$ cat src/rtl/registrador_pipeline_pkg.sv
// ---------------------------------------------------------------------------
// registrador_pipeline_pkg
// Shared constants for the registrador_pipeline family.
//   DEFAULT_WIDTH : default data word width
//   DEFAULT_DEPTH : default number of pipeline stages
//   occ_width()   : bit width needed to count 0..depth occupied stages
// ---------------------------------------------------------------------------
package registrador_pipeline_pkg;

  localparam int DEFAULT_WIDTH = 8;
  localparam int DEFAULT_DEPTH = 3;

  // Width of the occupancy counter. $clog2(depth+1) already covers 0..depth;
  // the floor keeps the port at least one bit wide for degenerate depths.
  function automatic int occ_width(input int depth);
    int w;
    w = $clog2(depth + 1);
    return (w < 1) ? 1 : w;
  endfunction

endpackage

$ cat src/rtl/registrador_pipeline_estagio.sv
// ---------------------------------------------------------------------------
// estagio_registro
// One pipeline stage: a WIDTH-bit data word plus its valid tag, held in a
// single WIDTH+1-bit register.
//   clock   : rising-edge clock
//   reset_n : asynchronous active-low reset, loads {RESET_VALUE, 0}
//   clear   : synchronous flush, loads {RESET_VALUE, 0}; wins over enable
//   enable  : 1 = load {d_data, d_valid}; 0 = hold
//   d_data  : incoming data word
//   d_valid : incoming valid tag
//   q_data  : stored data word
//   q_valid : stored valid tag
// ---------------------------------------------------------------------------
module estagio_registro
  import registrador_pipeline_pkg::*;
#(
  parameter int               WIDTH       = DEFAULT_WIDTH,
  parameter logic [WIDTH-1:0] RESET_VALUE = '0
) (
  input  logic             clock,
  input  logic             reset_n,
  input  logic             enable,
  input  logic             clear,
  input  logic [WIDTH-1:0] d_data,
  input  logic             d_valid,
  output logic [WIDTH-1:0] q_data,
  output logic             q_valid
);

  // Data lives in the upper bits, the valid tag in bit 0.
  localparam logic [WIDTH:0] EMPTY_WORD = {RESET_VALUE, 1'b0};

  logic [WIDTH:0] stage_d;
  logic [WIDTH:0] stage_q;

  // Next-value selection: a flush beats an advance, and with neither the
  // stage simply keeps what it has so a stalled pipeline is frozen.
  always_comb begin
    stage_d = stage_q;
    if (clear) begin
      stage_d = EMPTY_WORD;
    end else if (enable) begin
      stage_d = {d_data, d_valid};
    end
  end

  // The stage register itself; reset is asynchronous so the pipeline empties
  // the moment reset_n falls, without waiting for a clock.
  always_ff @(posedge clock or negedge reset_n) begin
    if (!reset_n) begin
      stage_q <= EMPTY_WORD;
    end else begin
      stage_q <= stage_d;
    end
  end

  assign q_data  = stage_q[WIDTH:1];
  assign q_valid = stage_q[0];

endmodule

$ cat src/rtl/registrador_pipeline.sv
// ---------------------------------------------------------------------------
// registrador_pipeline
// WIDTH-bit, DEPTH-stage register pipeline with a valid tag per stage, a
// global stall, a synchronous flush and a running count of occupied stages.
//   CLOCK     : rising-edge clock
//   RESET     : asynchronous active-low reset
//   ENABLE    : 1 = pipeline advances, 0 = every stage holds
//   CLEAR     : synchronous flush (priority over ENABLE)
//   D         : input data word
//   D_VALID   : valid tag for D
//   Q         : data word of the last stage
//   Q_VALID   : valid tag of the last stage
//   OCCUPANCY : number of stages currently holding a valid word
//   Q_CHANGED : one-cycle pulse when the last stage loads valid data that
//               differs from the previous Q
// ---------------------------------------------------------------------------
module registrador_pipeline
  import registrador_pipeline_pkg::*;
#(
  parameter int               WIDTH       = DEFAULT_WIDTH,
  parameter int               DEPTH       = DEFAULT_DEPTH,
  parameter logic [WIDTH-1:0] RESET_VALUE = '0
) (
  input  logic                        CLOCK,
  input  logic                        RESET,
  input  logic                        ENABLE,
  input  logic                        CLEAR,
  input  logic [WIDTH-1:0]            D,
  input  logic                        D_VALID,
  output logic [WIDTH-1:0]            Q,
  output logic                        Q_VALID,
  output logic [occ_width(DEPTH)-1:0] OCCUPANCY,
  output logic                        Q_CHANGED
);

  localparam int OCC_W = occ_width(DEPTH);

  // Per-stage inputs and outputs. in_*[i] is what stage i loads on an
  // enabled edge, so in_*[DEPTH-1] is exactly what the output stage is
  // about to take in; that is what Q_CHANGED looks at.
  logic [WIDTH-1:0] in_data     [DEPTH];
  logic             in_valid    [DEPTH];
  logic [WIDTH-1:0] stage_data  [DEPTH];
  logic             stage_valid [DEPTH];

  logic [OCC_W-1:0] occupancy_d;
  logic [OCC_W-1:0] occupancy_q;
  logic             q_changed_d;
  logic             q_changed_q;

  // Chain of stages: stage 0 is fed from the ports, every later stage from
  // its predecessor. All stages share enable and clear so they move in
  // lock-step.
  for (genvar g = 0; g < DEPTH; g++) begin : g_stage
    if (g == 0) begin : g_head
      assign in_data[g]  = D;
      assign in_valid[g] = D_VALID;
    end else begin : g_body
      assign in_data[g]  = stage_data[g-1];
      assign in_valid[g] = stage_valid[g-1];
    end

    estagio_registro #(
      .WIDTH       (WIDTH),
      .RESET_VALUE (RESET_VALUE)
    ) u_estagio (
      .clock   (CLOCK),
      .reset_n (RESET),
      .enable  (ENABLE),
      .clear   (CLEAR),
      .d_data  (in_data[g]),
      .d_valid (in_valid[g]),
      .q_data  (stage_data[g]),
      .q_valid (stage_valid[g])
    );
  end

  // Occupancy tracks the number of set valid tags incrementally: on an
  // advance one tag enters at the head and one leaves at the tail, so the
  // count only moves when those two differ. A flush empties everything.
  always_comb begin
    occupancy_d = occupancy_q;
    if (CLEAR) begin
      occupancy_d = '0;
    end else if (ENABLE) begin
      if (D_VALID && !stage_valid[DEPTH-1]) begin
        occupancy_d = occupancy_q + OCC_W'(1);
      end else if (!D_VALID && stage_valid[DEPTH-1]) begin
        occupancy_d = occupancy_q - OCC_W'(1);
      end
    end
  end

  // Change pulse: raised only on an advancing edge where the output stage
  // takes a valid word whose data differs from the current Q. Invalid words
  // and stalls never raise it, and repeated data leaves it low.
  always_comb begin
    q_changed_d = 1'b0;
    if (!CLEAR && ENABLE && in_valid[DEPTH-1] &&
        (in_data[DEPTH-1] != stage_data[DEPTH-1])) begin
      q_changed_d = 1'b1;
    end
  end

  // Bookkeeping registers next to the stage chain, sharing its asynchronous
  // reset so a reset leaves count and pulse consistent with an empty pipe.
  always_ff @(posedge CLOCK or negedge RESET) begin
    if (!RESET) begin
      occupancy_q <= '0;
      q_changed_q <= 1'b0;
    end else begin
      occupancy_q <= occupancy_d;
      q_changed_q <= q_changed_d;
    end
  end

  assign Q         = stage_data[DEPTH-1];
  assign Q_VALID   = stage_valid[DEPTH-1];
  assign OCCUPANCY = occupancy_q;
  assign Q_CHANGED = q_changed_q;

endmodule

$ cat config.mk
export PLATFORM = asap7
export DESIGN_NAME = registrador_pipeline
export DESIGN_NICKNAME = d
export VERILOG_FILES = /design/src/rtl/registrador_pipeline_pkg.sv /design/src/rtl/registrador_pipeline_estagio.sv /design/src/rtl/registrador_pipeline.sv
export SDC_FILE = /design/constraint.sdc
export NUM_CORES = 1
export LEC_CHECK = 0
export BUFFER_PORTS_ARGS = -buffer_cell BUFx4_ASAP7_75t_R
export CAP_MARGIN = 25
export CORE_MARGIN = 1
export CORE_UTILIZATION = 50
export CORNER = WC
export DETAILED_ROUTE_END_ITERATION = 12
export PLACE_DENSITY = 0.79
export SLEW_MARGIN = 20
export SYNTH_ARGS = -nofsm -noshare
export SYNTH_HDL_FRONTEND = slang
export SYNTH_SLANG_ARGS = --single-unit
export TNS_END_PERCENT = 50
$ cat constraint.sdc
# times in ps, capacitances in fF
create_clock -name CLOCK -period 350 [get_ports CLOCK]
set_input_delay 35 -clock CLOCK [delete_from_list [all_inputs] [get_ports CLOCK]]
set_output_delay 35 -clock CLOCK [all_outputs]
set_load 2 [all_outputs]
==> results of run 1 <==
==> timing repair <==
item                                   CTS  global route
hold buffers                             3             0
endpoints found under the hold margin   31             0
setup endpoints to repair                0             0
==> cells by family (layout without fill, tap and decap cells) <==
logic type      count (synthesis)  after routing  synth area share, %
compound gates                 31             31                 15.1
simple gates                   37             37                 14.0
flops                          30             30                 48.2
xor+xnor                        9              9                 6.18
buf+inv                        59             60                 16.3
other cells                     1             30                0.185
==> layout make-up <==
class / instances / share of cell area, %
tap: 50 / 5.35
inverter: 23 / 3.85
clock buffer: 8 / 3.00
timing repair buffer: 29 / 10.6
tie: 30 / 4.82
multi-input combinational: 77 / 30.6
sequential: 30 / 41.7
==> power by group <==
part | switching [mW] | leakage, nW | total, mW | internal, mW
combinational | 0.0151 | 177 | 0.0336 | 0.0183
clock | 0.0257 | 13.2 | 0.0560 | 0.0303
sequential | 0.00470 | 62.0 | 0.0641 | 0.0594
==> state kept, by name, indices dropped and copies added (netlist names) <==
name and flops:
Q_CHANGED 1, OCCUPANCY 2, g_stage.u_estagio.stage_q 27
==> layer usage <==
metal	vias up	routed length, um	global-route usage, %	share of wire, %
M1	532	-	-	-
M2	748	130	13.1	36
M3	88	177	11.6	49
M4	20	34	2.75	9.5
M5	0	16	3.16	4.5
M6	0	0	0	0
M7	-	0	0	0
==> synthesized netlist by cell type (all sizes together) <==
cell type,n,area share (%)
INV,23,4.4
XNOR2,1,0.68
OA211,28,14
AO21,1,0.37
NAND2,27,10
AND2,5,1.9
OAI21,1,0.49
TIEHI,1,0.19
AND4,1,0.49
DFFASRHQN,30,48
OA21,1,0.43
NOR2,2,0.74
XOR2,8,5.5
OR4,1,0.43
BUF,36,12
OR5,1,0.49
==> critical path, delay by kind of cell, from the launching register on <==
family	cells	cell delay, ps
XOR/XNOR	1	50
flip-flops	1	119
AND/OR/NAND/NOR	3	156
==> how the worst max path moves through the flow <==
stage | start | endpoint | slack (ps) | depth (start not counted)
finish | g_stage[1].u_estagio.stage_q[3] | Q_CHANGED | 27 | 4
global route | g_stage[1].u_estagio.stage_q[3] | Q_CHANGED | 24 | 4
CTS | g_stage[1].u_estagio.stage_q[3] | Q_CHANGED | 29 | 4
detailed placement | g_stage[1].u_estagio.stage_q[3] | Q_CHANGED | 32 | 4
global placement | g_stage[1].u_estagio.stage_q[3] | Q_CHANGED | 38 | 4
floorplan | g_stage[1].u_estagio.stage_q[3] | Q_CHANGED | 41 | 4
==> metrics by stage <==
| stage | hold slack [ps] | worst slack, ps | util, % |
|---|---|---|---|
| after floorplan | 6.75 | 41.0 | - |
| after global placement | 63.9 | 38.2 | 57.1 |
| after detailed placement | 64.3 | 31.8 | 57.1 |
| after CTS | 12.2 | 28.8 | 59.3 |
| after global routing | 6.94 | 24.3 | 59.3 |
| final | 14.7 | 26.6 | 59.3 |
==> metrics list, run 1 <==
* Post-synth design cell area: 23.6 um2
- Reg-to-reg critical path endpoint: Q_CHANGED
- Post-layout net count: 209
- Critical path required time: 426 ps
- Crit-path slowest cell: DFFASRHQNx1
- After floorplanning, the core was sized to cover 45.9 um2.
* Syn. warnings: 1
* Number of failing setup endpoints in the final timing report: 0
- The first detailed-routing pass ran for 3 iterations.
- HP Class: primary input to register
- Flop-to-flop setup slack: 27 ps
- Clock latency at the later pin of the worst-skew pair: 75 ps
- For this design the ratio of total power to cell area is 5640 mW/mm2.
* Worst Hold Path EP: g_stage[0].u_estagio.stage_q[5]
- Last weighted congestion value of the routability-driven placer: 0.477
- Across the run, the number of max-cap violations was 0.
- The number of max-slew violations in the final report was 0.
* Flip-flop and latch count after synthesis: 30
- Leakage power total: 252 nW
* Floorplan die width: 8.87 um
* Worst hold path stage count: 2
- The count of nets left with antenna violations once routing finished came out at 0.
- Slew at the pin closest to its max-slew limit: 197 ps
- In this run the critical register-to-register path is launched from g_stage[1].u_estagio.stage_q[3].
- Vias in the first global route: 1290
- Routed WL: 359 um
- In the routed layout, each cell is associated on average with a via count of 5.62.
- Register Area: 11.4 um2
- In this run the tightest slew margin relative to its limit is 38.4%.
* Total number of H-tree levels: 2
* Bufs on Longest Clock Path: 2
- The die covers 78.7 um2.
- I/O pin total: 25
* Overall power of the completed layout: 0.154 mW
- Max Clk Rate: 3090 MHz
* Setup crit start kind: register
- Fraction of layout instances using a drive strength above 1: 41.1%
- Worst reg2reg path depth: 4
- First-pass GRT wire length: 599 um
- Sequential elements use 48.2% of the synthesized area.
- The detailed router finished its first iteration with 56 violations.
- The final critical path takes up 92.4% of the cycle.
- A synthesized cell averages 0.141 um2.
- Relative to the synthesized area, the layout overhead comes to 15.4%.
* Worst-path clk slew: 43 ps
- Kind of capture point of the worst setup path: register
- IR analysis of the VDD net gives a maximum drop of 0.00116 V.
- Final routed DRC violation total: 0
* Number of port buffers: 24
- The clock net in this run drives a total of 30 sinks.
- Die outline height: 8.87 um
- Number of vias after detailed routing: 1388
* Highest-count cells in the layout ignoring fill and taps: DFFASRHQNx1, TIEHIx1, OA211x2
* Clock Skew: 6.25 ps
* Area occupied by multi-input gates: 8.34 um2
- Hold path startpoint: D[4]
* Number of different library cells in the post-synthesis netlist: 20
* Data arrival, critical path: 399 ps
- Inst Count DP: 236
- Diodes inserted: 0
* Critical Path Max Stage Delay: 119 ps
- The layout has 241 filler cells.
- Gr ovfl total: 0
- The hold violation total from the final report was 0.
- In this run, post-CTS repair resized a total of 0 instances.
* Outcome: finished, final reports clean
* Buffers inserted during post-CTS setup optimization: 0
* Setup tns final: 0 ps
- After detailed routing, the average wire length per cell comes to 1.45 um.
- Critical path fanouts, max: 3
- The tree is rooted in a BUFx2.
- TritonCTS built the clock tree.
* Pin count of the biggest net entering global routing: 31
- Setup repair after global routing left no endpoint under its margin.
* TritonCTS buffer count: 5
- The critical path is of the register to register type.
- Std cell rows: 25
- Summed over all nets, the half-perimeter wirelength after detailed placement is 260 um.
- For the finished layout, the period the worst path requires is 323 ps.
- The initial utilization of the core area, before any placement, comes to 51.4%.
- Finished layout cell area: 27.3 um2
- Overall global routing resource usage: 6.20%
- Count of non-filler cells in the finished layout: 247
- Cell Area, Placed: 26.2 um2
* Synthesized instance count: 167
- Traced cell by cell, the critical path runs through XOR2x1 > OR4x1 > OR5x1 > AND4x2.
Power figures use the tool's default switching activity.
==> run 2: changes to the inputs <==
--- a/config.mk
+++ b/config.mk
@@ -12,6 +12,7 @@
 export CORNER = WC
 export DETAILED_ROUTE_END_ITERATION = 12
 export PLACE_DENSITY = 0.79
+export REMOVE_ABC_BUFFERS = 1
 export SLEW_MARGIN = 20
 export SYNTH_ARGS = -nofsm -noshare
 export SYNTH_HDL_FRONTEND = slang
==> metrics list, run 2 (synthesis results as in run 1) <==
* Last weighted congestion value of the routability-driven placer: 0.493 (was 0.477)
* Clock Skew: 6.00 ps (was 6.25 ps)
- Clk Tree Root Cell: BUFx2 (unchanged)
* Count of buffer and inverter cells on the critical path: 0 (unchanged)
* Final worst setup slack: 24.4 ps (was 26.6 ps)
- The kind of cell with the highest combined delay on the critical path was simple AND/OR/NAND/NOR gates (unchanged).
- The sequential standard cell area came to 11.4 um2 (unchanged).
- The detailed-route via count is 1384 (was 1388).
- DRT M2 WL: 126 um (was 130 um)
- The share of total power in combinational logic was 21.8% (about the same).
- The critical path's largest stage delay was 119 ps (about the same).
* Mean routed wirelength per cell: 1.44 um (was 1.45 um)
- Critical path required time: 420 ps (was 426 ps)
- Inst Count DP: 236 (unchanged)
- The sum of overflow across all layers after global routing is 0 (unchanged).
* Final period utilization: 93.0% (was 92.4%)
- The highest clock rate was 3070 MHz (was 3090 MHz).
- Critical Path, Cell by Cell: XOR2x1 > OR4x1 > OR5x1 > AND4x2 (unchanged).
- Clock latency at the later pin of the worst-skew pair: 74 ps (was 75 ps)
- Clock sink count: 30 (unchanged)
* Total number of H-tree levels: 2 (unchanged)
- The critical path class was register to register (unchanged).
- Net switching power: 0.0453 mW (was 0.0455 mW)
- The power per cell area is 5640 mW/mm2 (about the same).
- The number of vias per cell was 5.63 (was 5.62).
* Floorplan die width: 8.87 um (unchanged)
- Starting density of the core: 51.4% (unchanged)
- The via count of the first global-routing pass came to 1366 (was 1290).
* Post-layout net count: 208 (was 209)
- Pin count of the biggest net entering global routing: 31 (unchanged)
- Std cell rows: 25 (unchanged)
- Area occupied by multi-input gates: 8.34 um2 (unchanged)
- Worst-case setup slack after placement: 32.2 ps (was 31.8 ps)
- The cell with the largest stage delay on the worst path is DFFASRHQNx1 (unchanged).
- Count of non-filler cells in the finished layout: 246 (was 247)
- The antenna diode instance count came to 0 (unchanged).
- Hold path startpoint: CLEAR (was D[4])
- Std-Cell Core Area: 45.9 um2 (unchanged)
- The number of max-slew violations in the final report is 0 (unchanged).
- The number of gates resized after cts was 0 (unchanged).
- The aggregate negative setup slack was 0 ps (unchanged).
- The number of buffers inserted during clock tree synthesis came to 5 (unchanged).
* DRT antenna net count: 0 (unchanged)
- Setup repair after global routing missed its margin: no (unchanged).
- Die outline height: 8.87 um (unchanged)
* Uppermost routed layer: M5 (unchanged)
- Register name with the most flops: g_stage.u_estagio.stage_q (unchanged)
- The critical path launch point type is a register (unchanged).
* Buffers inserted during post-CTS setup optimization: 0 (unchanged)
- HPWL Detailed: 250 um (was 260 um)
- The maximum clock insertion buffer count was 2 (unchanged).
- The final core utilization is 59.2% (was 59.3%).
* Kind of capture point of the worst setup path: register (unchanged)
* Slew at the pin closest to its max-slew limit: 198 ps (was 197 ps)
* Sum of M3 wire segment lengths after detailed routing: 184 um (was 177 um)
- The worst endpoint data arrival time was 395 ps (was 399 ps).
- The overall track demand over capacity in global routing was 5.93% (was 6.20%).
- Final routed DRC violation total: 0 (unchanged)
* Max FFs per register: 27 (unchanged)
- The largest driver fanout on the critical path was 3 (unchanged).
- The count of TritonRoute iterations in the first routing pass is 4 (was 3).
* Worst reg2reg path startpoint: g_stage[1].u_estagio.stage_q[3] (unchanged)
* Number of max-cap violations: 0 (unchanged)
* Outcome: finished, final reports clean (unchanged)
- Floorplan die area: 78.7 um2 (unchanged)
- The number of fill cells in the layout was 237 (was 241).
- The class of the worst hold path was primary input to register (unchanged).
* Worst Hold Path EP: OCCUPANCY[1] (was g_stage[0].u_estagio.stage_q[5])
- The capturing point of the worst reg2reg path was Q_CHANGED (unchanged).
* Violation count after the first detailed-route iteration: 54 (was 56)
* Fraction of layout instances using a drive strength above 1: 40.8% (was 41.1%)
- Final Hold Viols: 0 (unchanged)
- The share of total power in sequential cells came to 41.7% (about the same).
- The worst slew margin relative to its limit was 38.0% (was 38.4%).
- The first-pass GRT wire length was 592 um (was 599 um).
* Number of failing setup endpoints in the final timing report: 0 (unchanged)
- The depth of the worst register-to-register path came to 4 (unchanged).
- Routed WL: 355 um (was 359 um)
- The switching share of power is 29.5% (was 29.6%).
* Worst-path clk slew: 42 ps (was 43 ps)
* Leakage power total: 251 nW (was 252 nW)
* Peak supply drop: 0.00140 V (was 0.00116 V)
* I/O pin total: 25 (unchanged)
- Number of port buffers: 24 (unchanged)
* Worst hold path stage count: 3 (was 2)
- The growth of design area from synthesis to finish is 15.1% (was 15.4%).
- Relative contribution of the clock network to total power: 36.4% (about the same)
- CTS tree: done (unchanged)
- The total M4 wirelength after detailed routing came to 33 um (was 34 um).
- Highest-count cells in the layout ignoring fill and taps: DFFASRHQNx1, TIEHIx1, OA211x2 (unchanged)
* Internal: 0.108 mW (about the same)
* Tmin final: 326 ps (was 323 ps)
- Flop-to-flop setup slack: 24 ps (was 27 ps)
==> run 2: cell types whose count changed in the layout (fill, tap and decap cells not counted), sizes merged <==
cell  change
BUF       -1
==> run 2: per-stage QoR <==
stage / area (um2) / hold slack [ps] / power (mW)
final: 27.2 / 5.74 / 0.153
after global routing: 27.2 / 2.38 / 0.158
after CTS: 27.2 / 3.28 / 0.154
after detailed placement: 26.2 / 64.0 / 0.0986
after global placement: 26.2 / 63.0 / 0.0981
after floorplan: 22.1 / 6.75 / 0.0861
==> run 2: how the worst max path moves through the flow <==
stage,startpoint,endpoint,slack [ps],cells past startpoint
CTS,g_stage[1].u_estagio.stage_q[3],Q_CHANGED,28,4
floorplan,g_stage[1].u_estagio.stage_q[3],Q_CHANGED,40,4
detailed placement,g_stage[1].u_estagio.stage_q[3],Q_CHANGED,32,4
global route,g_stage[1].u_estagio.stage_q[3],Q_CHANGED,22,4
global placement,g_stage[1].u_estagio.stage_q[3],Q_CHANGED,38,4
finish,g_stage[1].u_estagio.stage_q[3],Q_CHANGED,24,4
==> run 2: power groups by stage <==
stage / Sequential, mW / Clock (mW) / Combinational (mW)
after global routing: 0.0644 / 0.0583 / 0.0352
after CTS: 0.0640 / 0.0567 / 0.0336
final: 0.0640 / 0.0559 / 0.0335
after global placement: 0.0654 / 0 / 0.0327
after floorplan: 0.0651 / 0 / 0.0210
after detailed placement: 0.0656 / 0 / 0.0330
==> run 2: metal layers <==
metal / vias up / global-route usage, %
M1: 530 / -
M2: 753 / 11.7
M3: 84 / 12.3
M4: 17 / 3.07
M5: 0 / 1.83
M6: 0 / 0
M7: - / 0
==> run 2: cell type report <==
| cell class | count | share of cell area, % |
|---|---|---|
| Inverter | 23 | 3.86 |
| Tap cell | 50 | 5.36 |
| Tie cell | 30 | 4.83 |
| Multi-Input combinational cell | 77 | 30.7 |
| Sequential cell | 30 | 41.8 |
| Clock buffer | 8 | 3.00 |
| Timing Repair Buffer | 28 | 10.4 |
==> run 2: tightest hold or removal path: stages <==
cell    delay (ps)
BUFx4           28
NOR2x1          13
AO21x1          30
==> run 2: repair_timing <==
action                                  CTS  global route
hold buffers                              2             0
endpoints found under the hold margin    30             0
endpoints found under the setup margin    0             0
==> run 3: changes to the inputs <==
--- a/config.mk
+++ b/config.mk
@@ -7,11 +7,13 @@
 export LEC_CHECK = 0
 export BUFFER_PORTS_ARGS = -buffer_cell BUFx4_ASAP7_75t_R
 export CAP_MARGIN = 25
+export CELL_PAD_IN_SITES_DETAIL_PLACEMENT = 1
+export CELL_PAD_IN_SITES_GLOBAL_PLACEMENT = 1
 export CORE_MARGIN = 1
-export CORE_UTILIZATION = 50
+export CORE_UTILIZATION = 46
 export CORNER = WC
 export DETAILED_ROUTE_END_ITERATION = 12
-export PLACE_DENSITY = 0.79
+export PLACE_DENSITY = 0.88
 export REMOVE_ABC_BUFFERS = 1
 export SLEW_MARGIN = 20
 export SYNTH_ARGS = -nofsm -noshare
==> metrics list, run 3 (synthesis results as in run 1) <==
* Outcome: finished, final reports clean (unchanged)
* Count of buffer and inverter cells on the critical path: 0 (unchanged)
- Number of cells upsized or downsized after cts: 0 (unchanged)
* Clk Tree Root Cell: BUFx2 (unchanged)
* Setup repair after global routing missed its margin: no (unchanged)
- Overall power of the completed layout: 0.154 mW (was 0.153 mW)
* Tmin final: 327 ps (was 326 ps)
* Pwr per Cell Area: 5650 mW/mm2 (was 5640 mW/mm2)
- Hold Buf Count CTS: 2 (unchanged)
* Cell Area, Placed: 26.3 um2 (was 26.2 um2)
* Number of vias after detailed routing: 1407 (was 1384)
* DRT antenna net count: 0 (unchanged)
* Family with the most delay on the worst path: simple AND/OR/NAND/NOR gates (unchanged)
- Max FFs per register: 27 (unchanged)
* Hold Slack: 12.0 ps (was 5.74 ps)
* Clock latency at the later pin of the worst-skew pair: 75 ps (was 74 ps)
* Std cell rows: 26 (was 25)
- The number of max-slew violations in the final report came to 0 (unchanged).
- The number of buffers inserted during clock tree synthesis came to 5 (unchanged).
- Violation count after the first detailed-route iteration: 36 (was 54)
* Kind of capture point of the worst setup path: register (unchanged)
* I/O pin total: 25 (unchanged)
* CTS tree: done (unchanged)
- Diodes inserted: 0 (unchanged)
- Number of failing setup endpoints in the final timing report: 0 (unchanged)
- Gr ovfl total: 0 (unchanged)
- Last weighted congestion value of the routability-driven placer: 0.491 (was 0.493)
* Final routed DRC violation total: 0 (unchanged)
- The highest metal layer with signal wires is M5 (unchanged).
* Peak supply drop: 0.00110 V (was 0.00140 V)
- Setup tns final: 0 ps (unchanged)
- The number of vias per cell was 5.65 (was 5.63).
- The die area came to 84.0 um2 (was 78.7 um2).
* Data arrival, critical path: 398 ps (was 395 ps)
- The growth of design area from synthesis to finish came to 15.6% (was 15.1%).
* HPWL Detailed: 271 um (was 250 um)
- The H-tree level count was 2 (unchanged).
* Number of port buffers: 24 (unchanged)
* Critical path fanouts, max: 3 (unchanged)
- The count of TritonRoute iterations in the first routing pass was 2 (was 4).
* Clock sink count: 30 (unchanged)
- Crit-path slowest cell: DFFASRHQNx1 (unchanged)
* Post-layout utilization of the core: 54.5% (was 59.2%)
- The total wire length was 382 um (was 355 um).
* Max Clk Rate: 3060 MHz (was 3070 MHz)
- Number of fill cells: 363 (was 237)
* Critical path required time: 421 ps (was 420 ps)
- The pin count of the biggest net entering global routing was 31 (unchanged).
- Critical Path Max Stage Delay: 119 ps (about the same)
- The layout net count is 209 (was 208).
- Fraction of layout instances using a drive strength above 1: 41.1% (was 40.8%)
* Critical Path, Cell by Cell: XOR2x1 > OR4x1 > OR5x1 > AND4x2 (unchanged)
- The total M4 wirelength after detailed routing is 33 um (unchanged).
- The critical path class is register to register (unchanged).
- The per-cell routed wire length came to 1.53 um (was 1.44 um).
* HP Class: primary input to register (unchanged)
- The worst clock skew is 6.17 ps (was 6.00 ps).
- The transition time of the tightest slew-check pin was 199 ps (was 198 ps).
- The via count of the first global-routing pass came to 1435 (was 1366).
* Register name with the most flops: g_stage.u_estagio.stage_q (unchanged)
- The starting utilization of the core area came to 47.2% (was 51.4%).
* Die outline height: 9.16 um (was 8.87 um)
- The core footprint came to 50.0 um2 (was 45.9 um2).
- The first-pass GRT wire length came to 638 um (was 592 um).
- The worst slew margin relative to its limit came to 37.8% (was 38.0%).
- The standby leakage power was 252 nW (was 251 nW).
* Sum of M3 wire segment lengths after detailed routing: 198 um (was 184 um)
* Finished layout cell area: 27.3 um2 (was 27.2 um2)
- Worst-path clk slew: 44 ps (was 42 ps)
- Highest-count cells in the layout ignoring fill and taps: DFFASRHQNx1, TIEHIx1, OA211x2 (unchanged)
* Flop-to-flop setup slack: 23 ps (was 24 ps)
- The critical path launch point type was a register (unchanged).
- The floorplan die width was 9.16 um (was 8.87 um).
- DRT M2 WL: 133 um (was 126 um)
* Number of max-cap violations: 0 (unchanged)
* Buffers inserted during post-CTS setup optimization: 0 (unchanged)
- The maximum clock insertion buffer count is 2 (unchanged).
* Overall global routing resource usage: 5.92% (was 5.93%)
- Final period utilization: 93.3% (was 93.0%)
- The hold violation total from the final report was 0 (unchanged).
==> run 3: path summary, 6_finish.rpt <==
check	startpoint	end	cells after the start
max in group asynchronous	RESET	g_stage[1].u_estagio.stage_q[0]	3
max reg2reg	g_stage[1].u_estagio.stage_q[3]	Q_CHANGED	4
min in group asynchronous	RESET	g_stage[0].u_estagio.stage_q[5]	3
min reg2reg	g_stage[1].u_estagio.stage_q[0]	Q_CHANGED	2
min	D[3]	g_stage[0].u_estagio.stage_q[4]	2
max	g_stage[1].u_estagio.stage_q[3]	Q_CHANGED	4
==> run 3: routing by layer <==
| metal | global-route usage (%) | up-vias |
|---|---|---|
| M1 | - | 533 |
| M2 | 11.3 | 769 |
| M3 | 12.2 | 84 |
| M4 | 2.54 | 21 |
| M5 | 2.80 | 0 |
| M6 | 0 | 0 |
| M7 | 0 | - |
==> run 3: cell type report <==
| type | count | area [um2] | area share [%] |
|---|---|---|---|
| Clock buffer | 8 | 0.816 | 2.99 |
| Tie cell | 30 | 1.31 | 4.81 |
| Tap cell | 52 | 1.52 | 5.56 |
| Timing Repair Buffer | 29 | 2.89 | 10.6 |
| Multi-Input combinational cell | 77 | 8.34 | 30.6 |
| Inverter | 23 | 1.05 | 3.85 |
| Sequential cell | 30 | 11.4 | 41.7 |
==> run 3: through the flow <==
step	setup slack, ps	std cells
after floorplan	40.0	160
after global placement	35.7	238
after detailed placement	29.8	238
after CTS	22.2	248
after global routing	16.4	249
final	23.3	249
==> run 3: power breakdown <==
group | switching (mW) | internal [mW]
sequential | 0.00460 | 0.0593
combinational | 0.0152 | 0.0183
clock | 0.0262 | 0.0303
==> run 3: worst reg2reg max path, stage by stage (launching register included) <==
cell,delay (ps)
DFFASRHQNx1,119
XOR2x1,50
OR4x1,61
OR5x1,61
AND4x2,32
